**src/rtl/tt_arb_pkg.sv**
```systemverilog
// -----------------------------------------------------------------------------
// tt_arb_pkg
//   Shared types and constants for the output-bus arbiter.
//   - state_t    : arbiter FSM encoding (IDLE / BUSY)
//   - *_DEF      : default parameter values
//   - idx_w(n)   : width of an index into n entries, never below 1 bit
// -----------------------------------------------------------------------------
package tt_arb_pkg;

   typedef enum logic [0:0] {
      IDLE = 1'b0,
      BUSY = 1'b1
   } state_t;

   localparam int unsigned N_REQ_DEF     = 4;
   localparam int unsigned DATA_W_DEF    = 8;
   localparam int unsigned MAX_BURST_DEF = 4;

   function automatic int unsigned idx_w(input int unsigned n);
      return (n <= 2) ? 1 : $clog2(n);
   endfunction

endpackage

```
**src/rtl/rr_pick.sv**
```systemverilog
// -----------------------------------------------------------------------------
// rr_pick
//   Combinational rotating-priority search: returns the first set bit of req
//   at or after index ptr, wrapping cyclically at N_REQ.
//   Ports:
//     req   in  N_REQ  request vector
//     ptr   in  IW     starting index (assumed < N_REQ)
//     found out 1      any bit of req set
//     idx   out IW     selected index (0 when nothing found)
// -----------------------------------------------------------------------------
module rr_pick
   import tt_arb_pkg::*;
#(
   parameter int unsigned N_REQ = N_REQ_DEF,
   parameter int unsigned IW    = idx_w(N_REQ)
) (
   input  logic [N_REQ-1:0] req,
   input  logic [IW-1:0]    ptr,
   output logic             found,
   output logic [IW-1:0]    idx
);

   logic [IW:0] cand;

   always_comb begin
      found = 1'b0;
      idx   = '0;
      cand  = '0;
      for (int unsigned k = 0; k < N_REQ; k++) begin
         // modulo N_REQ, not modulo 2**IW
         cand = {1'b0, ptr} + (IW+1)'(k);
         if (cand >= (IW+1)'(N_REQ)) begin
            cand = cand - (IW+1)'(N_REQ);
         end
         if (!found && req[cand[IW-1:0]]) begin
            found = 1'b1;
            idx   = cand[IW-1:0];
         end
      end
   end

endmodule

```
**src/rtl/tt_output_arbiter.sv**
```systemverilog
// -----------------------------------------------------------------------------
// tt_output_arbiter
//   Round-robin arbiter sharing one registered output beat stream between
//   N_REQ valid/ready requesters. A grant lasts up to MAX_BURST beats, then
//   priority rotates to the requester after the granted one.
//   Ports:
//     clk, rst   clock, synchronous active-high reset
//     ena        design enable; low blocks new grants and transfers
//     req_valid  per-requester beat valid
//     req_data   flattened beats, requester i at [i*DATA_W +: DATA_W]
//     req_ready  per-requester accept
//     out_valid  output register holds an unconsumed beat
//     out_data   output beat
//     out_src    requester index that produced out_data
//     out_ready  downstream accept
//     busy       FSM is in BUSY
// -----------------------------------------------------------------------------
module tt_output_arbiter
   import tt_arb_pkg::*;
#(
   parameter int unsigned N_REQ     = N_REQ_DEF,
   parameter int unsigned DATA_W    = DATA_W_DEF,
   parameter int unsigned MAX_BURST = MAX_BURST_DEF
) (
   input  logic                      clk,
   input  logic                      rst,
   input  logic                      ena,
   input  logic [N_REQ-1:0]          req_valid,
   input  logic [N_REQ*DATA_W-1:0]   req_data,
   output logic [N_REQ-1:0]          req_ready,
   output logic                      out_valid,
   output logic [DATA_W-1:0]         out_data,
   output logic [idx_w(N_REQ)-1:0]   out_src,
   input  logic                      out_ready,
   output logic                      busy
);

   localparam int unsigned IW = idx_w(N_REQ);
   localparam int unsigned CW = $clog2(MAX_BURST + 1);

   state_t              state_q,     state_d;
   logic [IW-1:0]       rr_ptr_q,    rr_ptr_d;
   logic [IW-1:0]       grant_q,     grant_d;
   logic [CW-1:0]       beat_cnt_q,  beat_cnt_d;
   logic                out_valid_q, out_valid_d;
   logic [DATA_W-1:0]   out_data_q,  out_data_d;
   logic [IW-1:0]       out_src_q,   out_src_d;

   logic                pick_found;
   logic [IW-1:0]       pick_idx;
   logic [IW-1:0]       next_ptr;
   logic [DATA_W-1:0]   sel_data;
   logic                take_ok;

   rr_pick #(
      .N_REQ (N_REQ),
      .IW    (IW)
   ) u_pick (
      .req   (req_valid),
      .ptr   (rr_ptr_q),
      .found (pick_found),
      .idx   (pick_idx)
   );

   always_comb begin
      sel_data = '0;
      for (int unsigned i = 0; i < N_REQ; i++) begin
         if (grant_q == IW'(i)) begin
            sel_data = req_data[i*DATA_W +: DATA_W];
         end
      end
   end

   assign next_ptr = (grant_q == IW'(N_REQ - 1)) ? '0 : grant_q + 1'b1;
   // output slot is free this cycle if empty or being drained
   assign take_ok  = ena & (~out_valid_q | out_ready);

   always_comb begin
      state_d     = state_q;
      rr_ptr_d    = rr_ptr_q;
      grant_d     = grant_q;
      beat_cnt_d  = beat_cnt_q;
      out_valid_d = out_valid_q;
      out_data_d  = out_data_q;
      out_src_d   = out_src_q;
      req_ready   = '0;

      if (out_ready) begin
         out_valid_d = 1'b0;
      end

      case (state_q)
         IDLE: begin
            if (ena && pick_found) begin
               grant_d    = pick_idx;
               beat_cnt_d = '0;
               state_d    = BUSY;
            end
         end
         BUSY: begin
            req_ready[grant_q] = take_ok;
            if (!ena || !req_valid[grant_q]) begin
               state_d  = IDLE;
               rr_ptr_d = next_ptr;
            end else if (take_ok) begin
               out_valid_d = 1'b1;
               out_data_d  = sel_data;
               out_src_d   = grant_q;
               beat_cnt_d  = beat_cnt_q + 1'b1;
               if (beat_cnt_q == CW'(MAX_BURST - 1)) begin
                  state_d  = IDLE;
                  rr_ptr_d = next_ptr;
               end
            end
         end
         default: state_d = IDLE;
      endcase
   end

   always_ff @(posedge clk) begin
      if (rst) begin
         state_q     <= IDLE;
         rr_ptr_q    <= '0;
         grant_q     <= '0;
         beat_cnt_q  <= '0;
         out_valid_q <= 1'b0;
         out_data_q  <= '0;
         out_src_q   <= '0;
      end else begin
         state_q     <= state_d;
         rr_ptr_q    <= rr_ptr_d;
         grant_q     <= grant_d;
         beat_cnt_q  <= beat_cnt_d;
         out_valid_q <= out_valid_d;
         out_data_q  <= out_data_d;
         out_src_q   <= out_src_d;
      end
   end

   assign out_valid = out_valid_q;
   assign out_data  = out_data_q;
   assign out_src   = out_src_q;
   assign busy      = (state_q == BUSY);

endmodule

```
**config.mk**
```make
export PLATFORM = asap7
export DESIGN_NAME = tt_output_arbiter
export DESIGN_NICKNAME = d
export VERILOG_FILES = /design/src/rtl/tt_arb_pkg.sv /design/src/rtl/rr_pick.sv /design/src/rtl/tt_output_arbiter.sv
export SDC_FILE = /design/constraint.sdc
export NUM_CORES = 1
export LEC_CHECK = 0
export BUFFER_PORTS_ARGS = -buffer_cell BUFx2_ASAP7_75t_R
export CORE_ASPECT_RATIO = 2
export CORE_MARGIN = 0.5
export CORE_UTILIZATION = 35
export CORNER = BC
export DETAILED_ROUTE_END_ITERATION = 16
export PLACE_DENSITY = 0.68
export SETUP_SLACK_MARGIN = 2.0
export SLEW_MARGIN = 25
export SYNTH_ARGS = -nofsm -noshare
export SYNTH_HDL_FRONTEND = slang
export SYNTH_SLANG_ARGS = --single-unit
```
**constraint.sdc**
```tcl
# times in ps, capacitances in fF
create_clock -name clk -period 220 [get_ports clk]
set_input_delay 22 -clock clk [delete_from_list [all_inputs] [get_ports clk]]
set_output_delay 22 -clock clk [all_outputs]
set_load 3 [all_outputs]
```
==> out/results.ini, run 1 <==
[clock_network]
worstSkewPairLatency_ps = 39
cts_root_buf = BUFx4
cts_sinks = 19
cts_tree = done
clk_pin_slew_worst_paths_ps = 16
cts_buffers = 3
h-tree-depth = 1
clockBufferDepth = 2

[global_route]
grt_pass1_wl_um = 681
grt_pass1_vias = 1613
grt_usage_pct = 6.82
gr-total-overflow = 0
grt_max_degree = 38

[power]
p_sw_mw = 0.0935
p_leak_nw = 15.9
comb_power_share_pct = 30.3
swShare_pct = 29.2
power_mw = 0.320
power.share.clock_pct = 24.7
p_int_mw = 0.227
pwr-share-seq_pct = 45.0
p_per_area_mw_per_mm2 = 12100
peakVddDrop_v = 0.00461

[worst_setup_path]
r2r_start = grant_q[1]
worst_r2r_endpoint = beat_cnt_q[1]
arrival_ps = 182
start_kind = flop
crit_type = reg2out
startpoint = grant_q[0]
r2r_slack_ps = 30
crit_path_end_kind = output pin
endpoint = req_ready[0]
required_ps = 198
critPathMaxFanout = 37
r2r_cells = 5

[timing]
finalSetupViolations = 0
grt_setup_unrepaired = false
finalCritPeriodShare_pct = 92.5
fmax_mhz = 4910
whs_ps = 6.10
setup_slack_ps = 16.5
fin_crit_ps = 204
clock_skew_ps = 2.18
finalHoldViolations = 0
tightest_slew_ps = 91.8
maxSlewViolCount = 0
max_slew_margin_pct = 71.3
fin_setup_tns_ps = 0

[floorplanning]
die_x_um = 6.43
core_um2 = 57.7
placementRows = 40
die_height_um = 11.9
ios = 56
initial_utilization_pct = 35.7
design.die.area_um2 = 76.2

[finish]
area_delta_synth_final_pct = 28.7
fin_cells = 311
fin_nets = 272
fillers = 324
fin_util_pct = 46.0
drive_above_1_share_pct = 49.4
fin_area_um2 = 26.5
num_antenna_cells = 0

[placed_design]
pre_cts_slack_ps = 32.1
dpl.hpwl_um = 323
place_inst = 306
dpl_cell_area_um2 = 26.1
routabilityCongestion = 0.521
io_buffer_count = 55

[outcome]
status = finished, final reports clean

[drt]
vias = 1709
via_per_inst = 5.50
drt-initial-drc-count = 55
drc_errors = 0
wire_per_inst_um = 1.32
first_pass_iters = 3
drt-total-wl_um = 409
ant_nets = 0

[min_path]
hp-class = in2reg

[job]
cap_violations = 0

[synth]
synth_area_um2 = 20.6
synthCells = 179
synth_top_area_cell = DFFHQNx1
synth_fp_nets = 219
yosysUniqueCellTypes = 29
synth_area_leaders = DFFHQNx1 27%, OA211x2 17%, NAND2x1 9.3%, INVx1 8.1%, OAI21x1 4.5%
ys_ff_latch = 19
avgSynthCellArea_um2 = 0.115
yosys_warnings = 1
yosysTopAreaCellShare_pct = 26.9
ys_seq_area_share_pct = 26.9

[critical path, stage by stage (launching register included)]
cell	delay (ps)
DFFHQNx1	47
BUFx3	38
AND3x1	27
BUFx2	17
[power groups by stage]
stage | clock network (mW) | registers (mW) | logic [mW]
floorplan | 0 | 0.147 | 0.0733
global placement | 0 | 0.149 | 0.0965
detailed placement | 0 | 0.149 | 0.0971
CTS | 0.0793 | 0.144 | 0.0976
global route | 0.0829 | 0.145 | 0.102
finish | 0.0790 | 0.144 | 0.0972
[layout by cell type (no fill, tap or decap), drive strengths merged]
cell type  instances
AO221              3
DFFHQN            19
AO31               1
OR5                1
AO32               1
NOR2               4
OA21               5
OR2                2
XOR2               1
AND3               8
AND4               2
OR3                2
OA211             30
NAND3              3
BUF               64
NAND2             22
INV               39
OAI21              8
AOI21              1
AO21               4
OA31               1
AO211              2
AND2               4
OR4                4
[registers in the layout, summed over array words and instances (netlist names)]
| register | count |
|---|---|
| rr_ptr_q | 2 |
| grant_q | 2 |
| busy | 1 |
| out_data | 8 |
| out_src | 2 |
| beat_cnt_q | 3 |
| out_valid | 1 |
[cells by family (layout without fill, tap and decap cells)]
kind of cell | after synthesis | count (layout) | share of synthesized area [%]
compound gates | 56 | 56 | 33.4
xor+xnor | 1 | 1 | 0.778
buf+inv | 51 | 103 | 14.6
flops | 19 | 19 | 26.9
simple gates | 52 | 52 | 24.4
[cell type report]
| type | instances | area, um^2 | area share [%] |
|---|---|---|---|
| Multi-Input combinational cell | 109 | 12.1 | 45.5 |
| Sequential cell | 19 | 5.54 | 20.9 |
| Timing Repair Buffer | 60 | 4.43 | 16.7 |
| Tap cell | 80 | 2.33 | 8.79 |
| Inverter | 39 | 1.78 | 6.70 |
| Clock buffer | 4 | 0.379 | 1.43 |
[metal layers]
metal	vias to the layer above	wire [um]	GRT usage (%)	share of wire, %
M1	715	-	-	-
M2	865	164	16.6	40
M3	109	191	12.7	47
M4	20	39	2.04	9.5
M5	0	13	2.08	3.2
M6	0	0	0	0
M7	-	0	0	0
[worst min path at each step]
stage | slack (ps) | cells past startpoint | endpoint | startpoint
detailed placement | 37 | 2 | beat_cnt_q[2] | rst
floorplan | 34 | 2 | grant_q[1] | ena
global route | 6 | 3 | beat_cnt_q[2] | rst
finish | 6 | 3 | beat_cnt_q[2] | rst
global placement | 37 | 2 | beat_cnt_q[2] | rst
CTS | 6 | 3 | beat_cnt_q[2] | rst
[repair_timing]
item | in CTS | in global routing
hold buffers | 1 | 0
gates resized for setup | 0 | 0
hold endpoints to repair | 2 | 0
setup buffers | 0 | 0
[cell usage after synthesis]
master and count:
AND2x2 4, AND3x1 7, AND3x4 1, AND4x2 2
AO211x2 2, AO21x1 4, AO221x1 3, AO31x2 1
AO32x1 1, AOI21x1 1, BUFx12f 1, BUFx2 8
BUFx3 1, BUFx6f 2, DFFHQNx1 19, INVx1 38
INVx6 1, NAND2x1 22, NAND3x1 3, NOR2x1 4
OA211x2 30, OA21x2 5, OA31x2 1, OAI21x1 8
OR2x2 2, OR3x1 2, OR4x1 4, OR5x1 1
XOR2x2 1
Note: power is estimated with default switching activity, not from simulation.
==> inputs of run 2 (changes only) <==
SYNTH_HIERARCHICAL = 1   (was not set)
SYNTH_MINIMUM_KEEP_SIZE = 0   (was not set)
==> run 2 against run 1 <==
Via count decreased by 1.6%. Clock skew decreased by 0.11 ps. Global-route usage increased by 0.058 points. Fmax decreased by 2.9%. Cell area decreased by 2.3%. Sequential share of layout area increased by 0.48 points. Critical path depth increased by 2. Clock power decreased by 16%. First-iteration DRC count increased by 42%. Total power increased by 1.7%. Routed wire length decreased by 0.49%.
==> out/results.ini, run 2 <==
[worst_setup_path]
start_kind = flop
critical-path-top-delay-family = simple AND/OR/NAND/NOR gates
crit_type = reg2reg
required_ps = 247
arrival_ps = 237
cpPeakStageDelay_ps = 52
crit_chain = INVx1, AO211x2, AND3x2, AND2x2, OA21x2
critPathSlowestCell = AND3x2
crit_path_end_kind = flop
critPathBufInv = 1
critPathMaxFanout = 21

[finish]
fillers = 331
regArea_um2 = 5.54
num_antenna_cells = 0
layout.cells.most_common_list = 60 x BUFx2, 39 x INVx1, 32 x OA211x2, 21 x NAND2x1, 19 x DFFHQNx1
largest_reg_flops = 8
fin_nets = 270
area_delta_synth_final_pct = 30.3
multi_input_area_um2 = 11.5
final_common_cell = BUFx2
drive_above_1_share_pct = 50.2
fin_util_pct = 46.5

[timing]
fin_setup_tns_ps = 0
whs_ps = 6.68
maxSlewViolCount = 0
grt_setup_unrepaired = false
max_slew_margin_pct = 75.5
fmax_mhz = 4770
tightest_slew_ps = 78.4
finalHoldViolations = 0
fin_crit_ps = 210
clock_skew_ps = 2.07
finalSetupViolations = 0
finalCritPeriodShare_pct = 95.3

[drt]
ant_nets = 0
drc_errors = 0
via_per_inst = 5.48
first_pass_iters = 4
drt-total-wl_um = 407
wire_per_inst_um = 1.33
vias = 1681
drt-initial-drc-count = 78

[synth]
yosys_warnings = 33
synth_top_area_cell = DFFHQNx1
yosysUniqueCellTypes = 28
yosysTopAreaCellShare_pct = 27.8
synth_fp_nets = 215
async_reset_ff_share_pct = 0
ys_seq_area_share_pct = 27.8
synth_area_leaders = DFFHQNx1 28%, OA211x2 19%, NAND2x1 9.2%, INVx1 8.6%, OAI21x1 5.9%
synth_most_common_cell = INVx1
synthCells = 175
ys.flop_type = DFFHQNx1
synthTopCellsByCount = 39 x INVx1, 32 x OA211x2, 21 x NAND2x1, 19 x DFFHQNx1, 10 x OAI21x1
ys_ff_latch = 19
synth_area_um2 = 19.9
avgSynthCellArea_um2 = 0.114

[power]
p_per_area_mw_per_mm2 = 12600
p_leak_nw = 15.3
peakVddDrop_v = 0.00592

[clock_network]
ctsHoldBuffers = 1
clockBufferDepth = 2
clk_pin_slew_worst_paths_ps = 25
cts_resized = 0
cts_buffers = 3
postCtsSetupBuffers = 0
cts_root_buf = BUFx2
worstSkewPairLatency_ps = 34
h-tree-depth = 1
cts_tree = done
cts_sinks = 19

[global_route]
gr-total-overflow = 0
grt_pass1_wl_um = 666
grt_pass1_vias = 1622
grt_usage_pct = 6.88
grt_max_degree = 35

[outcome]
status = finished, final reports clean

[floorplanning]
placementRows = 39
core_um2 = 55.7
die_height_um = 11.7
ios = 56
design.die.area_um2 = 73.9
die_x_um = 6.33
initial_utilization_pct = 35.7

[job]
cap_violations = 0

[placed_design]
routabilityCongestion = 0.492
io_buffer_count = 55
dpl.hpwl_um = 327

[min_path]
hp-class = in2reg

-- run 2: cell count changes after synthesis, sizes merged, moves of 2 or more --
| cell | delta |
|---|---|
| AO21 | -3 |
| AO221 | -3 |
| AND3 | -2 |
| AOI21 | +2 |
| INV | +2 |
| OA211 | +2 |
| OAI21 | +2 |
-- run 2: kinds of logic after synthesis --
group / count (synthesis) / synth area share [%]
AO/OA/AOI/OAI: 55 / 34.1
buffers and inverters: 52 / 14.5
AND/OR/NAND/NOR: 48 / 22.8
flip-flops: 19 / 27.8
XOR/XNOR: 1 / 0.806
-- run 2: final timing paths --
kind / from / slack (ps) / end / depth (start not counted)
hold reg to reg: out_data[3] / 52 / out_data[3] / 2
hold / removal: rst / 7 / beat_cnt_q[2] / 3
setup reg to reg: grant_q[1] / 10 / beat_cnt_q[0] / 5
setup / recovery: grant_q[1] / 10 / beat_cnt_q[0] / 5
-- run 2: worst reg2reg max path, delay by kind of cell (launching register included) --
kind	cells	stage delay, ps
AO/OA/AOI/OAI	2	50
buffers and inverters	1	25
flip-flops	1	50
AND/OR/NAND/NOR	2	79
-- run 2: metal layers --
metal | up-vias | global-route usage [%] | routed length [um]
M5 | 0 | 2.57 | 15
M4 | 27 | 1.73 | 33
M2 | 856 | 14.7 | 150
M7 | - | 0 | 0
M1 | 698 | - | -
M3 | 100 | 14.4 | 208
M6 | 0 | 0 | 0
-- run 2: final cells by class --
class / count / area share, %
clock buffers: 4 / 1.12
inverters: 41 / 7.08
multi-input cells: 104 / 44.2
flip-flops and latches: 19 / 21.4
well taps: 78 / 8.77
repair buffers: 61 / 17.4
-- run 2: power breakdown --
part / switching, mW / internal, mW / leakage [nW] / total, mW
Combinational: 0.0580 / 0.0574 / 12.0 / 0.115
Sequential: 0.00442 / 0.139 / 3.11 / 0.144
Clock: 0.0422 / 0.0244 / 0.174 / 0.0666
-- run 2: stage by stage --
stage / setup slack (ps) / cells / cell area (um^2) / power (mW)
3_3_place_gp: 12.2 / 302 / 25.6 / 0.264
2_1_floorplan: 23.8 / 175 / 19.9 / 0.236
4_1_cts: 10.8 / 307 / 25.9 / 0.327
6_report: 10.4 / 307 / 25.9 / 0.326
5_1_grt: 3.07 / 307 / 25.9 / 0.336
3_5_place_dp: 9.12 / 302 / 25.6 / 0.265
==> inputs of run 3 (changes only) <==
ABC_AREA = 1   (was not set)
CORE_ASPECT_RATIO = 0.75   (was 2)
PLACE_DENSITY = 0.66   (was 0.68)
clock period = 260 ps   (was 220 ps; I/O delays follow)
==> run 3 against run 2 <==
Global-route usage down 0.27 points. Core utilization fell by 3.3 points. Die area rose by 29%. Sequential share of layout area decreased by 3.9 points.
==> out/results.ini, run 3 <==
[clock_network]
clockBufferDepth = 2
worstSkewPairLatency_ps = 34
cts_root_buf = BUFx2
cts_buffers = 3
cts_resized = 0
h-tree-depth = 1
cts_sinks = 19
ctsHoldBuffers = 0
cts_tree = done
postCtsSetupBuffers = 0
clk_pin_slew_worst_paths_ps = 26

[synth]
synth_xor_area_share_pct = 1.25
ys.flop_type = DFFHQNx1
yosys_warnings = 33
async_reset_ff_share_pct = 0
synth_area_um2 = 26.8
synth_comb_area_leader = simple AND/OR/NAND/NOR gates
yosysUniqueCellTypes = 28
synth_fp_nets = 278
avgSynthCellArea_um2 = 0.112
ys_ff_latch = 19
synthAdderAreaFrac_pct = 0
ys_seq_area_share_pct = 20.7
synthTopCellsByCount = 37 x INVx1, 36 x NOR2x1, 24 x NAND2x1, 19 x DFFHQNx1, 16 x AOI21x1
synth-simple-area-share_pct = 37.3
synth_most_common_cell = INVx1
synth_area_leaders = DFFHQNx1 21%, NOR2x1 12%, NAND2x1 7.8%, AOI21x1 7.0%, INVx1 6.0%
synth_compound_area_share_pct = 28.1
synthCells = 238
yosysTopAreaCellShare_pct = 20.7
synth_top_area_cell = DFFHQNx1

[placed_design]
dpl.hpwl_um = 405
dpl_cell_area_um2 = 31.2
io_buffer_count = 55
routabilityCongestion = 0.522
place_inst = 340

[finish]
fin_cells = 344
area_delta_synth_final_pct = 18.4
regArea_um2 = 5.54
largest_reg_flops = 8
multi_input_area_um2 = 17.8
final_common_cell = BUFx2
num_antenna_cells = 0
layout.cells.most_common_list = 58 x BUFx2, 37 x INVx1, 36 x NOR2x1, 24 x NAND2x1, 19 x DFFHQNx1
fin_nets = 331
drive_above_1_share_pct = 39.7
fillers = 404
fin_area_um2 = 31.7

[worst_setup_path]
start_kind = flop
crit_type = reg2out
required_ps = 234
critPathMaxFanout = 17
crit_path_end_kind = output pin
critPathSlowestCell = DFFHQNx1
cpPeakStageDelay_ps = 71
arrival_ps = 217
r2r_cells = 10
crit_chain = INVx2, NAND2x2, INVx3, AND2x2, BUFx2

[floorplanning]
initial_utilization_pct = 36.6
core_um2 = 73.2
die_x_um = 11.1
ios = 56
placementRows = 27
design.die.area_um2 = 95.2
die_height_um = 8.57

[timing]
clock_skew_ps = 2.25
fmax_mhz = 4110
finalCritPeriodShare_pct = 93.6
grt_setup_unrepaired = false
finalHoldViolations = 0
max_slew_margin_pct = 76.0
fin_crit_ps = 243
tightest_slew_ps = 76.7
maxSlewViolCount = 0
fin_setup_tns_ps = 0
whs_ps = 14.7
finalSetupViolations = 0

[power]
p_leak_nw = 19.3
p_per_area_mw_per_mm2 = 11600
power_mw = 0.369
peakVddDrop_v = 0.00364

[global_route]
grt_pass1_wl_um = 835
grt_usage_pct = 6.61
gr-total-overflow = 0
grt_pass1_vias = 1949
grt_max_degree = 20

[drt]
ant_nets = 0
drt-total-wl_um = 490
vias = 1973
via_per_inst = 5.74
wire_per_inst_um = 1.42
drt-initial-drc-count = 29
drc_errors = 0
first_pass_iters = 3

[min_path]
hold_depth = 2
hp-class = in2reg

[job]
cap_violations = 0

[outcome]
status = finished, final reports clean

## run 3: stage by stage
| stage | utilization (%) | setup slack (ps) |
|---|---|---|
| floorplan | - | 36.3 |
| global placement | 42.7 | 27.6 |
| detailed placement | 42.7 | 22.8 |
| CTS | 43.3 | 14.9 |
| global route | 43.3 | 7.64 |
| finish | 43.3 | 16.7 |
## run 3: kinds of logic (layout without fill, tap and decap cells)
logic type / Yosys count / count (layout)
AND/OR/NAND/NOR: 96 / 96
buffers and inverters: 53 / 105
flip-flops: 19 / 19
XOR/XNOR: 2 / 2
AO/OA/AOI/OAI: 68 / 68
## run 3: final timing paths
check | start | to | slack, ps
min reg2reg | out_src[0] | out_src[0] | 41
max reg2reg | rr_ptr_q[0] | beat_cnt_q[2] | 29
max | grant_q[0] | req_ready[3] | 17
min | rst | beat_cnt_q[1] | 15
## run 3: where the power goes
group          internal, mW  switching (mW)  total, mW
clock                0.0417          0.0372     0.0789
sequential            0.119         0.00848      0.128
combinational        0.0698          0.0926      0.162
## run 3: worst max-delay path, delay by kind of cell, from the launching register on
| kind | cells | cell delay [ps] |
|---|---|---|
| buffers and inverters | 3 | 68 |
| DFF | 1 | 71 |
| and+or+nand+nor | 2 | 40 |
## run 3: area by class of cell
type | count | area share [%]
clock buffers | 4 | 1.43
inverters | 43 | 6.39
multi-input cells | 166 | 56.3
flip-flops and latches | 19 | 17.5
well taps | 54 | 4.97
repair buffers | 58 | 13.5
## run 3: metal layers
metal | up-vias | wire length, um | GRT usage, % | share of wire [%]
M1 | 850 | - | - | -
M2 | 998 | 223 | 16.4 | 46
M3 | 92 | 211 | 11.8 | 43
M4 | 33 | 35 | 2.38 | 7.1
M5 | 0 | 19 | 1.75 | 3.9
M6 | 0 | 0 | 0 | 0
M7 | - | 0 | 0 | 0
